This design was run with a modified .lib file in place of the original IHP SG13G2 PDK's. Gate delays, capacitances and power were changed (see the excerpt below), so these are not the results of the original IHP SG13G2. The PDK's .lef, .gds and wire RC files are unchanged.

`src/rtl/round_timer.sv`:
```
// Countdown round timer: prescaled decrement from START_VAL to zero,
// with pause, no-limit mode, BCD digits, warning and expiry strobe.
module round_timer #(
    parameter int CNT_W     = 7,
    parameter int START_VAL = 99,
    parameter int TICK_DIV  = 50000000,
    parameter int WARN_VAL  = 10
) (
    input  logic             clk,
    input  logic             reset,
    input  logic             keep,
    input  logic             start,
    input  logic             infinite,
    output logic [CNT_W-1:0] remain_t,
    output logic [3:0]       tens,
    output logic [3:0]       ones,
    output logic             warn,
    output logic             timeout,
    output logic             timeout_pulse
);

    localparam int PW = (TICK_DIV > 1) ? $clog2(TICK_DIV) : 1;
    localparam logic [PW-1:0]    PRESC_MAX = PW'(TICK_DIV - 1);
    localparam logic [CNT_W-1:0] START_V   = CNT_W'(START_VAL);

    typedef enum logic {
        RUN,
        DONE
    } state_e;

    state_e           state_q, state_d;
    logic [PW-1:0]    presc_q, presc_d;
    logic [CNT_W-1:0] remain_q, remain_d;
    logic             timeout_q, timeout_d;
    logic             pulse_q, pulse_d;
    logic [31:0]      remain_w;

    always_comb begin
        state_d   = state_q;
        presc_d   = presc_q;
        remain_d  = remain_q;
        timeout_d = timeout_q;
        pulse_d   = 1'b0;
        if (start) begin
            state_d   = RUN;
            presc_d   = '0;
            remain_d  = START_V;
            timeout_d = 1'b0;
        end else begin
            unique case (state_q)
                RUN: begin
                    if (!keep && !infinite) begin
                        if (presc_q == PRESC_MAX) begin
                            presc_d = '0;
                            if (remain_q != '0) begin
                                remain_d = remain_q - 1'b1;
                            end
                            // expiry is the 1 -> 0 step
                            if (remain_q == CNT_W'(1)) begin
                                state_d   = DONE;
                                timeout_d = 1'b1;
                                pulse_d   = 1'b1;
                            end
                        end else begin
                            presc_d = presc_q + 1'b1;
                        end
                    end
                end
                DONE: begin
                    presc_d   = '0;
                    remain_d  = '0;
                    timeout_d = 1'b1;
                end
            endcase
        end
    end

    always_ff @(posedge clk) begin
        if (!reset) begin
            state_q   <= RUN;
            presc_q   <= '0;
            remain_q  <= START_V;
            timeout_q <= 1'b0;
            pulse_q   <= 1'b0;
        end else begin
            state_q   <= state_d;
            presc_q   <= presc_d;
            remain_q  <= remain_d;
            timeout_q <= timeout_d;
            pulse_q   <= pulse_d;
        end
    end

    assign remain_w      = 32'(remain_q);
    assign remain_t      = remain_q;
    assign timeout       = timeout_q;
    assign timeout_pulse = pulse_q;

    // values beyond two digits saturate the display at 99
    always_comb begin
        tens = 4'd9;
        ones = 4'd9;
        if (remain_w <= 32'd99) begin
            tens = 4'(remain_w / 32'd10);
            ones = 4'(remain_w % 32'd10);
        end
    end

    assign warn = (remain_w <= unsigned'(WARN_VAL)) && !timeout_q && !infinite;

endmodule

```
`config.mk`:
```
export PLATFORM = ihp-sg13g2
export DESIGN_NAME = round_timer
export DESIGN_NICKNAME = d
export VERILOG_FILES = /design/src/rtl/round_timer.sv
export SDC_FILE = /design/constraint.sdc
export NUM_CORES = 1
export LEC_CHECK = 0
export BUFFER_PORTS_ARGS = -buffer_cell sg13g2_buf_1
export CORE_AREA = 18 18 154 90
export DETAILED_ROUTE_END_ITERATION = 6
export DIE_AREA = 0 0 172 108
export LIB_FILES = /design/modified/sg13g2_stdcell_typ_1p20V_25C.lib
export PLACE_DENSITY = 0.74
export SLEW_MARGIN = 20
export SYNTH_ARGS = -nofsm -noshare
export SYNTH_HDL_FRONTEND = slang
export SYNTH_SLANG_ARGS = --single-unit
```
`constraint.sdc`:
```
create_clock -name clk -period 1.39 [get_ports clk]
set_input_delay 0.0695 -clock clk [delete_from_list [all_inputs] [get_ports clk]]
set_output_delay 0.0695 -clock clk [all_outputs]
set_load 0.1 [all_outputs]
```
`ihp-sg13g2_excerpts/config.mk`:
```
# Some lines of ihp-sg13g2/config.mk
# The design's config.mk overrides what is set with ?=.
export DONT_USE_CELLS += \
sg13g2_lgcp_1 \
sg13g2_sighold \
sg13g2_slgcp_1 \
sg13g2_dfrbp_2
export CORE_MARGIN ?= 17.5
export PLACE_DENSITY ?= 0.65
export MIN_ROUTING_LAYER    ?= Metal2
export MAX_ROUTING_LAYER    ?= Metal5
```
`ihp-sg13g2_excerpts/tech.lef`:
```
# Some lines of ihp-sg13g2/lef/sg13g2_tech.lef
LAYER Metal2
  TYPE ROUTING ;
  DIRECTION VERTICAL ;
  PITCH 0.48 ;
  WIDTH 0.20 ;
END Metal2
LAYER Metal3
  TYPE ROUTING ;
  DIRECTION HORIZONTAL ;
  PITCH 0.42 ;
  WIDTH 0.20 ;
END Metal3
LAYER Metal4
  TYPE ROUTING ;
  DIRECTION VERTICAL ;
  PITCH 0.48 ;
  WIDTH 0.20 ;
END Metal4
LAYER Metal5
  TYPE ROUTING ;
  DIRECTION HORIZONTAL ;
  PITCH 0.42 ;
  WIDTH 0.20 ;
END Metal5
# Some lines of ihp-sg13g2/lef/sg13g2_stdcell.lef
SITE CoreSite
  CLASS CORE ;
  SIZE 0.48 BY 3.78 ;
END CoreSite
```
`ihp-sg13g2_excerpts/setRC.tcl`:
```
# Some lines of ihp-sg13g2/setRC.tcl
# kohm/um and pF/um, for estimates until the routed wires are extracted.
set_layer_rc -layer Metal2 -resistance 2.53519E-03 -capacitance 1.69121E-04
set_layer_rc -layer Metal3 -resistance 1.54329E-03 -capacitance 1.82832E-04
set_layer_rc -layer Metal4 -resistance 6.31424E-04 -capacitance 1.66454E-04
set_layer_rc -layer Metal5 -resistance 6.84051E-04 -capacitance 8.57431E-05
set_wire_rc -signal -resistance 2.07259E-03 -capacitance 1.73072E-04
set_wire_rc -clock -resistance 2.48603E-03 -capacitance 1.44812E-04
```
`ihp-sg13g2_excerpts/modified/cells.lib`:
```
/* modified .lib (not the original values) */
/* An excerpt, not the whole library; the values are the modified ones that the flow read. Cells:
   for some kinds of gate, the type with the most total area after synthesis (run 1). It also covers
   part of the worst setup path after layout (run 1). Some of that path's arcs have their delay
   table, with only the index points near the path's slews and loads. The other tables are samples,
   cut to their first index points. Other cells, attributes and tables are omitted. */
/* /design/modified/sg13g2_stdcell_typ_1p20V_25C.lib (modified) */
library (sg13g2_stdcell_typ_1p20V_25C) {
  delay_model : table_lookup;
  capacitive_load_unit (1,pf);
  leakage_power_unit : "1pW";
  time_unit : "1ns";
  voltage_unit : "1V";
  input_threshold_pct_fall : 50;
  input_threshold_pct_rise : 50;
  nom_voltage : 1.2;
  output_threshold_pct_fall : 50;
  output_threshold_pct_rise : 50;
  slew_lower_threshold_pct_fall : 20;
  slew_lower_threshold_pct_rise : 20;
  slew_upper_threshold_pct_fall : 80;
  slew_upper_threshold_pct_rise : 80;
  power_lut_template (POWER_7x7ds1) {
    variable_1 : input_transition_time;
    variable_2 : total_output_net_capacitance;
  }
  lu_table_template (TIMING_DELAY_7x7ds1) {
    variable_1 : input_net_transition;
    variable_2 : total_output_net_capacitance;
  }
  power_lut_template (passive_POWER_7x1ds1) {
    variable_1 : input_transition_time;
  }
  cell (sg13g2_a21oi_1) {
    area : 9.072;
    cell_leakage_power : 125.925;
    pin (Y) {
      direction : "output";
      function : "!((A1*A2)+B1)";
      timing () {
        related_pin : "A2";
        timing_sense : negative_unate;
        timing_type : combinational;
        cell_rise (TIMING_DELAY_7x7ds1) {
          index_1 ("0.0186, 0.0966, 0.174");
          index_2 ("0.001, 0.0234, 0.039");
          values ( \
            "0.067583, 0.229335, 0.340462", \
            "0.102243, 0.270154, 0.381454", \
            "0.123167, 0.304395, 0.416767" \
          );
        }
      }
    }
    pin (A1) {
      direction : "input";
      capacitance : 0.00289336;
    }
    pin (A2) {
      direction : "input";
      capacitance : 0.00292751;
    }
    pin (B1) {
      direction : "input";
      capacitance : 0.00276316;
    }
  }
  cell (sg13g2_and4_1) {
    area : 14.5152;
    cell_leakage_power : 171.657;
    pin (X) {
      direction : "output";
      function : "(A*B*C*D)";
      timing () {
        related_pin : "B";
        timing_sense : positive_unate;
        timing_type : combinational;
        cell_rise (TIMING_DELAY_7x7ds1) {
          index_1 ("0.0186, 0.0966");
          index_2 ("0.0234, 0.039");
          values ( \
            "0.164422, 0.199495", \
            "0.187625, 0.223067" \
          );
        }
      }
    }
    pin (A) {
      direction : "input";
      capacitance : 0.00175363;
    }
    pin (B) {
      direction : "input";
      capacitance : 0.00184688;
    }
    pin (C) {
      direction : "input";
      capacitance : 0.00184348;
    }
    pin (D) {
      direction : "input";
      capacitance : 0.00184937;
    }
  }
  cell (sg13g2_buf_1) {
    area : 7.2576;
    cell_leakage_power : 98.1821;
    pin (X) {
      direction : "output";
      function : "A";
      timing () {
        related_pin : "A";
        timing_sense : positive_unate;
        timing_type : combinational;
        cell_rise (TIMING_DELAY_7x7ds1) {
          index_1 ("0.0186, 0.0966, 0.174");
          index_2 ("0.001, 0.0234, 0.039");
          values ( \
            "0.0352876, 0.0818736, 0.112813", \
            "0.0589118, 0.105952, 0.136941", \
            "0.0736895, 0.121253, 0.152184" \
          );
        }
      }
    }
    pin (A) {
      direction : "input";
      capacitance : 0.00167491;
    }
  }
  cell (sg13g2_dfrbpq_1) {
    area : 48.9888;
    cell_leakage_power : 495.201;
    pin (Q) {
      direction : "output";
      function : "IQ";
      timing () {
        related_pin : "CLK";
        timing_sense : non_unate;
        timing_type : rising_edge;
        cell_rise (TIMING_DELAY_7x7ds1) {
          index_1 ("0.0186, 0.0966, 0.174");
          index_2 ("0.001, 0.0234, 0.039");
          values ( \
            "0.121923, 0.172814, 0.2066", \
            "0.151229, 0.202568, 0.236445", \
            "0.171251, 0.222495, 0.256363" \
          );
        }
      }
    }
    pin (CLK) {
      direction : "input";
      capacitance : 0.00207726;
      internal_power () {
        rise_power (passive_POWER_7x1ds1) {
          index_1 ("0.0186, 0.0966");
          values ( \
            "0.00839557, 0.00810198" \
          );
        }
      }
    }
    pin (D) {
      direction : "input";
      capacitance : 0.00106471;
    }
    pin (RESET_B) {
      direction : "input";
      capacitance : 0.00381499;
    }
    ff (IQ,IQN) {
      clear : "RESET_B'";
      clocked_on : "CLK";
      next_state : "D";
    }
  }
  cell (sg13g2_inv_1) {
    area : 5.4432;
    cell_leakage_power : 49.1425;
    pin (Y) {
      direction : "output";
      function : "!(A)";
      timing () {
        related_pin : "A";
        timing_sense : negative_unate;
        timing_type : combinational;
        cell_rise (TIMING_DELAY_7x7ds1) {
          index_1 ("0.0186, 0.0966, 0.174");
          index_2 ("0.001, 0.0234");
          values ( \
            "0.0152179, 0.0628237", \
            "0.0294767, 0.0942605", \
            "0.0365999, 0.119162" \
          );
        }
      }
    }
    pin (A) {
      direction : "input";
      capacitance : 0.00249468;
    }
  }
  cell (sg13g2_mux2_1) {
    area : 18.144;
    cell_leakage_power : 270.973;
    pin (X) {
      direction : "output";
      function : "(!S*A0)+(S*A1)";
      timing () {
        related_pin : "A0";
        timing_sense : positive_unate;
        timing_type : combinational;
        cell_rise (TIMING_DELAY_7x7ds1) {
          index_1 ("0.0186, 0.0966, 0.174");
          index_2 ("0.001, 0.0234, 0.039");
          values ( \
            "0.104979, 0.198819, 0.257803", \
            "0.152169, 0.246451, 0.305563", \
            "0.184282, 0.27975, 0.339052" \
          );
        }
      }
    }
    pin (A0) {
      direction : "input";
      capacitance : 0.00228005;
    }
    pin (A1) {
      direction : "input";
      capacitance : 0.00236538;
    }
    pin (S) {
      direction : "input";
      capacitance : 0.00414125;
    }
  }
  cell (sg13g2_nand2_1) {
    area : 7.2576;
    cell_leakage_power : 76.3709;
    pin (Y) {
      direction : "output";
      function : "!(A*B)";
    }
    pin (A) {
      direction : "input";
      capacitance : 0.00303023;
    }
    pin (B) {
      direction : "input";
      capacitance : 0.00312703;
    }
  }
  cell (sg13g2_nand3b_1) {
    area : 12.7008;
    pin (Y) {
      direction : "output";
      function : "!(!A_N*B*C)";
      timing () {
        related_pin : "A_N";
        timing_sense : positive_unate;
        timing_type : combinational;
        cell_fall (TIMING_DELAY_7x7ds1) {
          index_1 ("0.0186, 0.0966, 0.174");
          index_2 ("0.001, 0.0234");
          values ( \
            "0.0959466, 0.269712", \
            "0.135713, 0.309503", \
            "0.160186, 0.334069" \
          );
        }
      }
    }
    pin (A_N) {
      direction : "input";
      capacitance : 0.00233369;
    }
    pin (B) {
      direction : "input";
      capacitance : 0.00312174;
    }
    pin (C) {
      direction : "input";
      capacitance : 0.00313933;
    }
  }
  cell (sg13g2_nand4_1) {
    area : 10.8864;
    pin (Y) {
      direction : "output";
      function : "!(A*B*C*D)";
      timing () {
        related_pin : "C";
        timing_sense : negative_unate;
        timing_type : combinational;
        cell_fall (TIMING_DELAY_7x7ds1) {
          index_1 ("0.0186, 0.0966, 0.174");
          index_2 ("0.001, 0.0234");
          values ( \
            "0.099779, 0.323964", \
            "0.132098, 0.361749", \
            "0.154681, 0.394594" \
          );
        }
      }
    }
    pin (A) {
      direction : "input";
      capacitance : 0.00301458;
    }
    pin (B) {
      direction : "input";
      capacitance : 0.00316086;
    }
    pin (C) {
      direction : "input";
      capacitance : 0.00318052;
    }
    pin (D) {
      direction : "input";
      capacitance : 0.00314931;
    }
  }
  cell (sg13g2_nor2_1) {
    area : 7.2576;
    cell_leakage_power : 80.4358;
    pin (Y) {
      direction : "output";
      function : "!(A+B)";
      timing () {
        related_pin : "A";
        timing_sense : negative_unate;
        timing_type : combinational;
        cell_rise (TIMING_DELAY_7x7ds1) {
          index_1 ("0.0186, 0.0966, 0.174");
          index_2 ("0.001, 0.0234, 0.039");
          values ( \
            "0.0411089, 0.169459, 0.257442", \
            "0.0642984, 0.199959, 0.288239", \
            "0.0768986, 0.226572, 0.315977" \
          );
        }
      }
      internal_power () {
        related_pin : "B";
        rise_power (POWER_7x7ds1) {
          index_1 ("0.0186, 0.0966");
          index_2 ("0.001, 0.0234, 0.039");
          values ( \
            "0.0015888, 0.00188597, 0.00188775", \
            "0.00152947, 0.00170581, 0.00173107" \
          );
        }
      }
    }
    pin (A) {
      direction : "input";
      capacitance : 0.0022501;
    }
    pin (B) {
      direction : "input";
      capacitance : 0.0021601;
    }
  }
  cell (sg13g2_o21ai_1) {
    area : 9.072;
    cell_leakage_power : 130.439;
    pin (Y) {
      direction : "output";
      function : "!((A1+A2)*B1)";
      timing () {
        related_pin : "A1";
        timing_sense : negative_unate;
        timing_type : combinational;
        cell_rise (TIMING_DELAY_7x7ds1) {
          index_1 ("0.0186, 0.0966");
          index_2 ("0.001, 0.0234, 0.039");
          values ( \
            "0.0574837, 0.192319, 0.284646", \
            "0.0819995, 0.220188, 0.312758" \
          );
        }
      }
      internal_power () {
        related_pin : "B1";
        rise_power (POWER_7x7ds1) {
          index_1 ("0.0186, 0.0966");
          index_2 ("0.001, 0.0234");
          values ( \
            "0.00144996, 0.00188966", \
            "0.00131865, 0.00168758" \
          );
        }
      }
    }
    pin (A1) {
      direction : "input";
      capacitance : 0.00320297;
    }
    pin (A2) {
      direction : "input";
      capacitance : 0.00317357;
    }
    pin (B1) {
      direction : "input";
      capacitance : 0.00304915;
    }
  }
  cell (sg13g2_or2_1) {
    area : 9.072;
    cell_leakage_power : 139.023;
    pin (X) {
      direction : "output";
      function : "(A+B)";
    }
    pin (A) {
      direction : "input";
      capacitance : 0.00281437;
    }
    pin (B) {
      direction : "input";
      capacitance : 0.00261872;
    }
  }
  cell (sg13g2_or4_1) {
    area : 14.5152;
    pin (X) {
      direction : "output";
      function : "(A+B+C+D)";
      timing () {
        related_pin : "C";
        timing_sense : positive_unate;
        timing_type : combinational;
        cell_fall (TIMING_DELAY_7x7ds1) {
          index_1 ("0.174, 0.3294");
          index_2 ("0.001, 0.0234");
          values ( \
            "0.183379, 0.259172", \
            "0.212616, 0.290973" \
          );
        }
      }
    }
    pin (A) {
      direction : "input";
      capacitance : 0.00295015;
    }
    pin (B) {
      direction : "input";
      capacitance : 0.00284675;
    }
    pin (C) {
      direction : "input";
      capacitance : 0.0028094;
    }
    pin (D) {
      direction : "input";
      capacitance : 0.00271581;
    }
  }
  cell (sg13g2_tiehi) {
    area : 7.2576;
    cell_leakage_power : 42.3883;
    pin (L_HI) {
      direction : "output";
      function : "1";
    }
  }
  cell (sg13g2_xnor2_1) {
    area : 14.5152;
    cell_leakage_power : 146.075;
    pin (Y) {
      direction : "output";
      function : "!(A^B)";
      timing () {
        related_pin : "A";
        timing_sense : non_unate;
        timing_type : combinational;
        cell_rise (TIMING_DELAY_7x7ds1) {
          index_1 ("0.0186, 0.0966");
          index_2 ("0.001, 0.0234, 0.039");
          values ( \
            "0.0707149, 0.24234, 0.359251", \
            "0.106519, 0.284158, 0.401543" \
          );
        }
      }
    }
    pin (A) {
      direction : "input";
      capacitance : 0.00500339;
    }
    pin (B) {
      direction : "input";
      capacitance : 0.0045286;
    }
  }
}
```
Results with the modified .lib:
== Word-level counts from Yosys, hierarchy flattened ==
Cells that the tools add are included.
Storage, ports and cells
  register bits after elaboration: 36
  output and inout port bits: 18
  logic and storage cells: 47
Operators by class
  $add $sub $neg: 2
  divide/modulo/power cells: 2
  order comparisons: 2
  equal/unequal tests: 6
  multiplexer cells: 17
  bitwise gates (word level): 2
  reductions and logical operators: 11
Operators by type and width (number)
  2-to-1 mux 26 bit: 2
  one-hot mux 26 bit (2 select lines): 1
  divider 7 x 4 -> 32 bit (second input constant): 1
  modulo 7 x 4 -> 32 bit (second input constant): 1
  adder 26 x 1 -> 26 bit (second input constant): 1
  equality test 26 bit (second input constant): 1
  2-to-1 mux 7 bit: 3
  one-hot mux 7 bit (2 select lines): 1
  2-to-1 mux 4 bit: 2
  inequality test 2 bit (second input constant): 4
  equality test 7 x 1 -> 1 bit (second input constant): 1
  less-or-equal comparator 7 x 4 -> 1 bit (second input constant): 1
  less-or-equal comparator 7 bit (second input constant): 1
  2-to-1 mux 1 bit: 7
  nonzero test 7 bit: 1
  subtractor 7 x 1 -> 7 bit (second input constant): 1
  AND reduction 3 bit: 2
  logical AND 1 bit: 3
  logical NOT 1 bit: 3
  OR reduction 3 bit: 1
  inverter 1 bit: 2
  one-hot mux 1 bit (2 select lines): 1
  OR reduction 2 bit: 1

== Longest topological paths before layout ==
Gate-level depths: netlist (run 1).
  depth after elaboration: 5
  depth in mapped cells: 7
  depth with buffers taken out: 5

== Worst setup path after synthesis (run 1) ==
Ideal clock, no wire load.
  kind: reg2out
  start point: register remain_q[2], in the netlist remain_t[2]
  end point: output port tens[0]
  arrival: 1.976 ns
  slack: -0.656 ns
  stages on the path, launching flop included: 7
  cell sequence: dfrbpq_1 > buf_1 > buf_1 > nand2_1 > nand2_1 > o21ai_1 > a221oi_1
Between the ends
  word-level cells in the longest chain between the ends: 2
  elaborated cells between the ends (all ways): 3
  classes of those cells: div: 1; order compare: 1; mux: 1
Ends and longest elaborated chain
  start: declaration: line 33  | logic [CNT_W-1:0] remain_q, remain_d;
  start signal: assignment: line 88  | remain_q <= remain_d;
  divider 7 x 4 -> 32 bit or less-or-equal comparator 7 bit (tied branches): line 104, 103
  2-to-1 mux 4 bit *: line 103  | if (remain_w <= 32'd99) begin
  end: declaration: line 15  | output logic [3:0] tens,
Mark *: on every way between the ends. The rest lies on a longest branch, timed or not.

== Worst setup path after layout (run 1) ==
  start point: register presc_q[13]
  end point: register remain_q[4], in the netlist remain_t[4]
Between the ends
  word-level cells in the longest chain between the ends: 3
Ends and longest elaborated chain
  start: declaration: line 32  | logic [PW-1:0] presc_q, presc_d;
  start signal: assignment: line 87  | presc_q <= presc_d;
  equality test 26 bit: line 53  | if (presc_q == PRESC_MAX) begin
  inequality test 2 bit (no line)
  AND reduction 3 bit (no line)
No other way between the ends.
A chain may end at the register's enable or synchronous reset.

== The excerpt's cells in the synthesized netlist (run 1) ==
Cells by type
  dfrbpq_1: number 36, area 1763.6 sq um
  nor2_1: number 42, area 304.8 sq um
  o21ai_1: number 29, area 263.1 sq um
  xnor2_1: number 12, area 174.2 sq um
  a21oi_1: number 16, area 145.2 sq um
  nand2_1: number 20, area 145.2 sq um
  nand4_1: number 13, area 141.5 sq um
  buf_1: number 14, area 101.6 sq um
  mux2_1: number 5, area 90.7 sq um
  and4_1: number 6, area 87.1 sq um
  inv_1: number 15, area 81.6 sq um
  or2_1: number 7, area 63.5 sq um
  nand3b_1: number 4, area 50.8 sq um
  or4_1: number 2, area 29.0 sq um
  tiehi: number 1, area 7.3 sq um
  other types (20): number 95, area 1101.0 sq um
  total: number 317, area 4550.1 sq um

== Worst setup path after layout (run 1), arc by arc ==
Extracted parasitics: loads include the wires, and delays are computed at the effective capacitance, not at the whole load.
Launch
  kind: reg2reg
  clock arrival at the launching flip-flop: 0.1459 ns
Arcs
  dfrbpq_1: arc CLK -> Q, edges rise -> rise, wire delay to the input 0.0000 ns, input transition 0.0279 ns, load 0.0170 pF, cell delay 0.1618 ns, arrival at the output 0.3076 ns
  and4_1: arc B -> X, edges rise -> rise, wire delay to the input 0.0001 ns, input transition 0.0601 ns, load 0.0319 pF, cell delay 0.1957 ns, arrival at the output 0.5034 ns
  nand4_1: arc C -> Y, edges rise -> fall, wire delay to the input 0.0007 ns, input transition 0.1139 ns, load 0.0138 pF, cell delay 0.2701 ns, arrival at the output 0.7742 ns
  or4_1: arc C -> X, edges fall -> fall, wire delay to the input 0.0002 ns, input transition 0.2428 ns, load 0.0222 pF, cell delay 0.2688 ns, arrival at the output 1.0432 ns
  nand3b_1: arc A_N -> Y, edges fall -> fall, wire delay to the input 0.0005 ns, input transition 0.0959 ns, load 0.0035 pF, cell delay 0.1548 ns, arrival at the output 1.1985 ns
  a21oi_1: arc A2 -> Y, edges fall -> rise, wire delay to the input 0.0000 ns, input transition 0.0813 ns, load 0.0035 pF, cell delay 0.1141 ns, arrival at the output 1.3126 ns
At the end point
  arrival: 1.3127 ns
  data required time: 1.4327 ns
  slack: 0.1200 ns

Results with the modified .lib:
==> results of run 1 <==
==> timing repair <==
item,4_1_cts,5_1_grt
endpoints found under the setup margin,0,4
gates resized for setup,0,1
setup buffers,0,2
==> worst min-delay path by stage <==
stage / to / start / depth (start not counted) / slack, ps
4_1_cts: remain_t[0]$_SDFFE_PP1P_ / start / 3 / 120
3_5_place_dp: timeout$_SDFFE_PP0P_ / timeout$_SDFFE_PP0P_ / 2 / 260
5_1_grt: remain_t[1]$_SDFFE_PP1P_ / start / 3 / 120
2_1_floorplan: remain_t[0]$_SDFFE_PP1P_ / start / 2 / 190
6_report: remain_t[0]$_SDFFE_PP1P_ / start / 3 / 120
3_3_place_gp: presc_q[21]$_SDFFE_PP0P_ / presc_q[21]$_SDFFE_PP0P_ / 2 / 260
==> critical path: stages (launching register included) <==
cell	delay, ps
dfrbpq_1	160
and4_1	200
nand4_1	270
or4_1	270
nand3b_1	150
a21oi_1	110
==> kinds of logic (layout without fill, tap and decap cells) <==
family                 after synthesis  in the layout  share of synthesized area
XOR/XNOR                            21             21                     0.0670
multiplexers                         5              5                     0.0199
other                                1             36                    0.00160
flip-flops                          36             36                      0.388
AO/OA/AOI/OAI                       65             65                      0.143
buffers and inverters               37             82                     0.0686
AND/OR/NAND/NOR                    152            152                      0.313
==> through the flow <==
stage / setup WS [ps] / std cells
2_1_floorplan: -419 / 352
3_3_place_gp: 165 / 380
3_5_place_dp: 110 / 380
4_1_cts: 103 / 395
5_1_grt: 8.99 / 397
6_report: 120 / 397
==> sequential cells by signal (all words and copies together) (netlist names) <==
register / flops
presc_q: 26
remain_t: 7
timeout_pulse: 1
timeout: 1
state_q: 1
==> layout make-up <==
class	instances	area share
clock buffer	15	0.0350
sequential	36	0.342
multi-input combinational	243	0.482
tie	36	0.0504
timing repair buffer	52	0.0749
inverter	15	0.0157
==> where the power goes <==
group / switching [mW] / internal [mW]
Sequential: 0.00203 / 1.06
Clock: 0.215 / 0.274
Combinational: 0.0293 / 0.00860
==> layout by cell type, fill, tap and decap left out, types with 2 or more instances in the layout <==
cell type,count
a21o_1,7
a21oi_1,14
a21oi_2,2
a221oi_1,3
a22oi_1,10
and2_1,7
and3_1,2
and4_1,6
buf_1,48
buf_2,10
buf_4,9
dfrbpq_1,30
dfrbpq_2,6
inv_1,15
mux2_1,5
nand2_1,19
nand2b_1,2
nand3_1,11
nand3b_1,4
nand4_1,13
nor2_1,41
nor2_2,2
nor2b_1,10
nor3_1,8
nor4_1,7
nor4_2,3
o21ai_1,29
or2_1,7
or3_1,3
or4_1,2
tiehi,36
xnor2_1,12
xor2_1,9
==> routing by layer <==
| metal | wire, µm | up-vias |
|---|---|---|
| Metal3 | 5170 | 52 |
| Metal5 | 0 | - |
| Metal2 | 3930 | 1124 |
| Metal1 | - | 1255 |
| Metal4 | 210 | 0 |
==> impl_results.md, run 1 <==
* Grt Metal3 use at 0.141
* Slew Viols, Final at 0
* # rows at 18
* CTS Hold Bufs at 0
* Worst slew margin at 0.878
* H-tree levels at 3
* Hold crit path type: primary input to flip-flop
* Gr ovfl total at 0
* Metal2 usage at 0.146
* Cell taking the most area after synthesis: dfrbpq_1
* Global route hottest layer: Metal2
* Area share of the largest cell type after synthesis at 0.388
* Post-synthesis cell area at roughly 4600 µm²
* Clock Path Buffers at 2
* Clock Skew at just under 4 ps
* Synth Instances at 317
* VDD IR-drop max at ~0.0025 V
* Yosys reg bits at 36
* Fmax at just under 0.8 GHz
* Antenna diodes at 0
* Hold Violations, Final at 0
* # fillers at 534
* Final core occ at 0.563
* Antenna violations before repair at 0
* Worst-Margin Slew at just over 300 ps
* Via count at approximately 2400
* Critical Path End: remain_t[4]$_SDFFE_PP0P_
* CTS tree: built
* Fin area at 5190 µm²
* Total CTS buffers at 9
* WP data required at roughly 1400 ps
* Capture point of the worst reg-to-reg path: remain_t[4]$_SDFFE_PP0P_
* Leading cell type by number of instances after synthesis: nor2_1
* Via/cell ratio at between 6 and 7
* Sequential share of the synthesized area at 0.388
* Register area at between 1500 and 2000 µm²
* Chip width at around 170 µm
* First drt pass iteration count at 4
* Initial cell density of the core at 0.494
* WHS at 122 ps
* CP arrival at 1310 ps
* Pleak at 209 nW
* Worst skew pair latency at 150 ps
* Final setup vio count at 0
* Total Die Area at approximately 19000 µm²
* Yosys warning total at 1
* Crit Path Class: flip-flop to flip-flop
* GPL Wtd Cong at 0.480
* CP Capture Type: flip-flop
* Largest net degree at the start of global routing at 9
* Core ar. at ~9200 µm²
* Reg2Reg Setup Slack at ~120 ps
* Overall routing resource usage at 0.0719
* Outcome: completed
* CTS Root Cell: buf_4
* Post-synth top cells: 42 x nor2_1, 36 x dfrbpq_1, 29 x o21ai_1, 20 x nand2_1, 16 x a21oi_1
* Clk slew on worst S/H paths at around 30 ps
* Number of buffers added on ports at 22
* DRT antenna net count at 0
* Post-synthesis cell type count at 35
* Crit path time final at roughly 1300 ps
* Reg2Reg Depth at 5
* Top post-synthesis cells by area: dfrbpq_1 39%, nor2_1 6.7%, o21ai_1 5.8%
* DRC errors left at 0
* Total power at around 1.6 mW
* Total negative setup slack at 0 ps
* Vias in the first global route at 2484
* Dpl cell area at around 5000 µm²
* Tcrit/Tclk final at 0.914
* Mean cell area of the mapped netlist at ~14 µm²
* Metal4 Usage GRT at 0
* First-pass GRT wire length at 15400 µm
* Io pins at 23
* Max-fanout violation count at 0
* Layout area overhead at 14.0%
* Drt wl/cell at between 20 and 25 µm
* CTS sink count at 36
* Max-Cap Viols at 0
* WL final at around 9300 µm
* Critical Path Start: presc_q[13]$_SDFFE_PP0P_
* DRT iter0 DRCs at 153
* RSZ-0062 raised after global routing: no
* Final nets at a little under 400
* Hpwl dp at roughly 7500 µm
* Main synth FF type: dfrbpq_1
* Tap cell count at 0
* Pwr per Cell Area at 306 nW/µm²
* Worst setup SP type: flip-flop
* Area of the multi-input gates at 2500 µm²
* CP max FO at 7
* Reg-to-reg startpoint: presc_q[13]$_SDFFE_PP0P_
* Overall die height at between 100 and 150 µm
* Share of cells above drive strength 1 at 0.0932
Note: power is estimated with default switching activity, not from simulation.
==> inputs of run 2 (changes only) <==
--- a/config.mk
+++ b/config.mk
@@ -5,7 +5,7 @@
 export SDC_FILE = /design/constraint.sdc
 export NUM_CORES = 1
 export LEC_CHECK = 0
-export BUFFER_PORTS_ARGS = -buffer_cell sg13g2_buf_1
+export BUFFER_PORTS_ARGS = -buffer_cell sg13g2_buf_2
 export CORE_AREA = 18 18 154 90
 export DETAILED_ROUTE_END_ITERATION = 6
 export DIE_AREA = 0 0 172 108
Results with the modified .lib:
==> impl_results.md, run 2 (synthesized netlist as in run 1, its figures left out) <==
* Via/cell ratio at 5.87 (was 6.12)
* GPL Wtd Cong at 0.473 (was 0.480)
* Final nets at 404 (was 398)
* Fmax at 0.779 GHz (was 0.787 GHz)
* Worst setup SP type: flip-flop (unchanged)
* Worst setup margin at 106 ps (was 120 ps)
* Io pins at 23 (unchanged)
* Largest net degree at the start of global routing at 9 (unchanged)
* Slew Viols, Final at 0 (unchanged)
* H-tree levels at 3 (unchanged)
* Reg-to-reg startpoint: presc_q[21]$_SDFFE_PP0P_ (was presc_q[13]$_SDFFE_PP0P_)
* Crit Path Class: flip-flop to flip-flop (unchanged)
* Place WS at 99.8 ps (was 110 ps)
* WHS Endpoint: remain_t[0]$_SDFFE_PP1P_ (unchanged)
* Net Sw Power at 0.246 mW (about the same)
* First drt pass iteration count at 4 (unchanged)
* DRC errors left at 0 (unchanged)
* Core ar. at 9210 µm² (unchanged)
* Worst slew margin at 0.899 (was 0.878)
* CTS Root Cell: buf_4 (unchanged)
* VDD IR-drop max at 0.00311 V (was 0.00254 V)
* Clk slew on worst S/H paths at 30 ps (about the same)
* Antenna violations before repair at 0 (unchanged)
* Clock Skew at 4.28 ps (was 3.84 ps)
* WL final at 9090 µm (was 9310 µm)
* Switching portion of total power at 0.154 (was 0.155)
* Cell Int Power at 1.35 mW (was 1.34 mW)
* RSZ-0062 raised after global routing: no (unchanged)
* Reg2Reg Setup Slack at 110 ps (was 120 ps)
* Total CTS buffers at 9 (unchanged)
* Crit path time final at 1280 ps (was 1270 ps)
* Reg with most FFs: presc_q (unchanged)
* Hold Startpoint: start (unchanged)
* Hold Path Stages at 4 (was 3)
* Via count at 2373 (was 2431)
* Commonest non-fill, non-tap cell in the layout: nor2_1 (was buf_1)
* CTS tree: built (unchanged)
* Hold Violations, Final at 0 (unchanged)
* Hpwl dp at 7290 µm (was 7470 µm)
* DRT iter0 DRCs at 98 (was 153)
* Chip width at 172 µm (unchanged)
* Max-Cap Viols at 0 (unchanged)
* Combinational share of power at 0.025 (was 0.024)
* Overall routing resource usage at 0.0690 (was 0.0719)
* Initial cell density of the core at 0.494 (unchanged)
* First-pass GRT wire length at 14800 µm (was 15400 µm)
* Vias in the first global route at 2550 (was 2484)
* Worst-Margin Slew at 253 ps (was 307 ps)
* Capture point of the worst reg-to-reg path: remain_t[5]$_SDFFE_PP1P_ (was remain_t[4]$_SDFFE_PP0P_)
* # rows at 18 (unchanged)
* Share of cells above drive strength 1 at 0.141 (was 0.0932)
* DRT antenna net count at 0 (unchanged)
* Worst skew pair latency at 140 ps (was 150 ps)
* Reg2Reg Depth at 5 (unchanged)
* Outcome: completed (unchanged)
* Final setup vio count at 0 (unchanged)
* Max FFs per register at 26 (unchanged)
* Seq pwr share at 0.664 (was 0.668)
* Antenna diodes at 0 (unchanged)
* CP Capture Type: flip-flop (unchanged)
* # fillers at 525 (was 534)
* WHS at 155 ps (was 122 ps)
* Number of buffers added on ports at 22 (unchanged)
* WP data required at 1440 ps (was 1430 ps)
* CTS sink count at 36 (unchanged)
* Max-fanout violation count at 0 (unchanged)
* CP max FO at 7 (unchanged)
* Gr ovfl total at 0 (unchanged)
* Total power at 1.60 mW (was 1.59 mW)
* Layout area overhead at 15.9% (was 14.0%)
* Clk network pwr share at 0.311 (was 0.308)
* Pwr per Cell Area at 302 nW/µm² (was 306 nW/µm²)
* Tap cell count at 0 (unchanged)
* Pleak at 205 nW (was 209 nW)
* Hold crit path type: primary input to flip-flop (unchanged)
* Clock Path Buffers at 2 (unchanged)
* Commonest non-fill, non-tap cells in the layout: 41 x nor2_1, 36 x buf_1, 36 x tiehi, 30 x dfrbpq_1 (was 48 x buf_1, 41 x nor2_1, 36 x tiehi, 30 x dfrbpq_1, 29 x o21ai_1)
* Overall die height at 108 µm (unchanged)
* CP arrival at 1340 ps (was 1310 ps)
* Tcrit/Tclk final at 0.924 (was 0.914)
* Total Die Area at 18600 µm² (unchanged)
* Drt wl/cell at 22.5 µm (was 23.5 µm)
==> run 2: cell types whose count changed in the layout (fill, tap and decap cells not counted), sizes merged <==
cell  delta
buf      +7
==> run 2: what timing repair did <==
item / in CTS / in global routing
endpoints found under the setup margin: 0 / 6
hold buffers: 0 / 0
setup buffers: 0 / 3
gates resized for setup: 0 / 2
==> run 2: metal layers <==
metal | track usage | wire (µm)
Metal5 | 0 | 5
Metal4 | 0 | 157
Metal3 | 0.145 | 5080
Metal2 | 0.128 | 3850
==> run 2: layout make-up <==
| class | count | area (µm²) | area share |
|---|---|---|---|
| multi-input combinational | 243 | 2500 | 0.475 |
| clock buffer | 16 | 189 | 0.0358 |
| sequential | 36 | 1770 | 0.336 |
| inverter | 15 | 81.6 | 0.0155 |
| tie | 36 | 261 | 0.0495 |
| timing repair buffer | 58 | 466 | 0.0884 |
==> run 2: worst max-delay path by stage <==
stage	startpoint	slack [ps]	cells past startpoint	to
CTS	presc_q[13]$_SDFFE_PP0P_	100	7	presc_q[23]$_SDFFE_PP0P_
global route	remain_t[5]$_SDFFE_PP1P_	20	8	ones[2]
floorplan	remain_t[1]$_SDFFE_PP1P_	-420	6	tens[0]
detailed placement	presc_q[13]$_SDFFE_PP0P_	100	7	presc_q[23]$_SDFFE_PP0P_
finish	presc_q[21]$_SDFFE_PP0P_	110	5	remain_t[5]$_SDFFE_PP1P_
global placement	presc_q[7]$_SDFFE_PP0P_	130	5	remain_t[5]$_SDFFE_PP1P_
==> run 2: metrics by stage <==
stage	area (µm²)	util	cells	setup TNS, ps
floorplan	4940	-	352	-419
global placement	5050	0.548	385	0
finish	5280	0.573	404	0
CTS	5240	0.569	401	0
global route	5280	0.573	404	0
detailed placement	5050	0.548	385	0
==> run 2: power groups by stage <==
stage | clock, mW | combinational [mW] | sequential, mW
final | 0.496 | 0.0400 | 1.06
after detailed placement | 0 | 0.0379 | 1.07
after global routing | 0.560 | 0.0469 | 1.06
after global placement | 0 | 0.0375 | 1.07
after CTS | 0.513 | 0.0382 | 1.06
after floorplan | 0 | 0.0227 | 1.07
==> run 2: worst max-delay path, cell delays in order, from the launching register on <==
cell and delay [ps]:
dfrbpq_1 160, nand3_1 200, or4_1 260, nor4_2 170, mux2_1 260, a21o_1 150
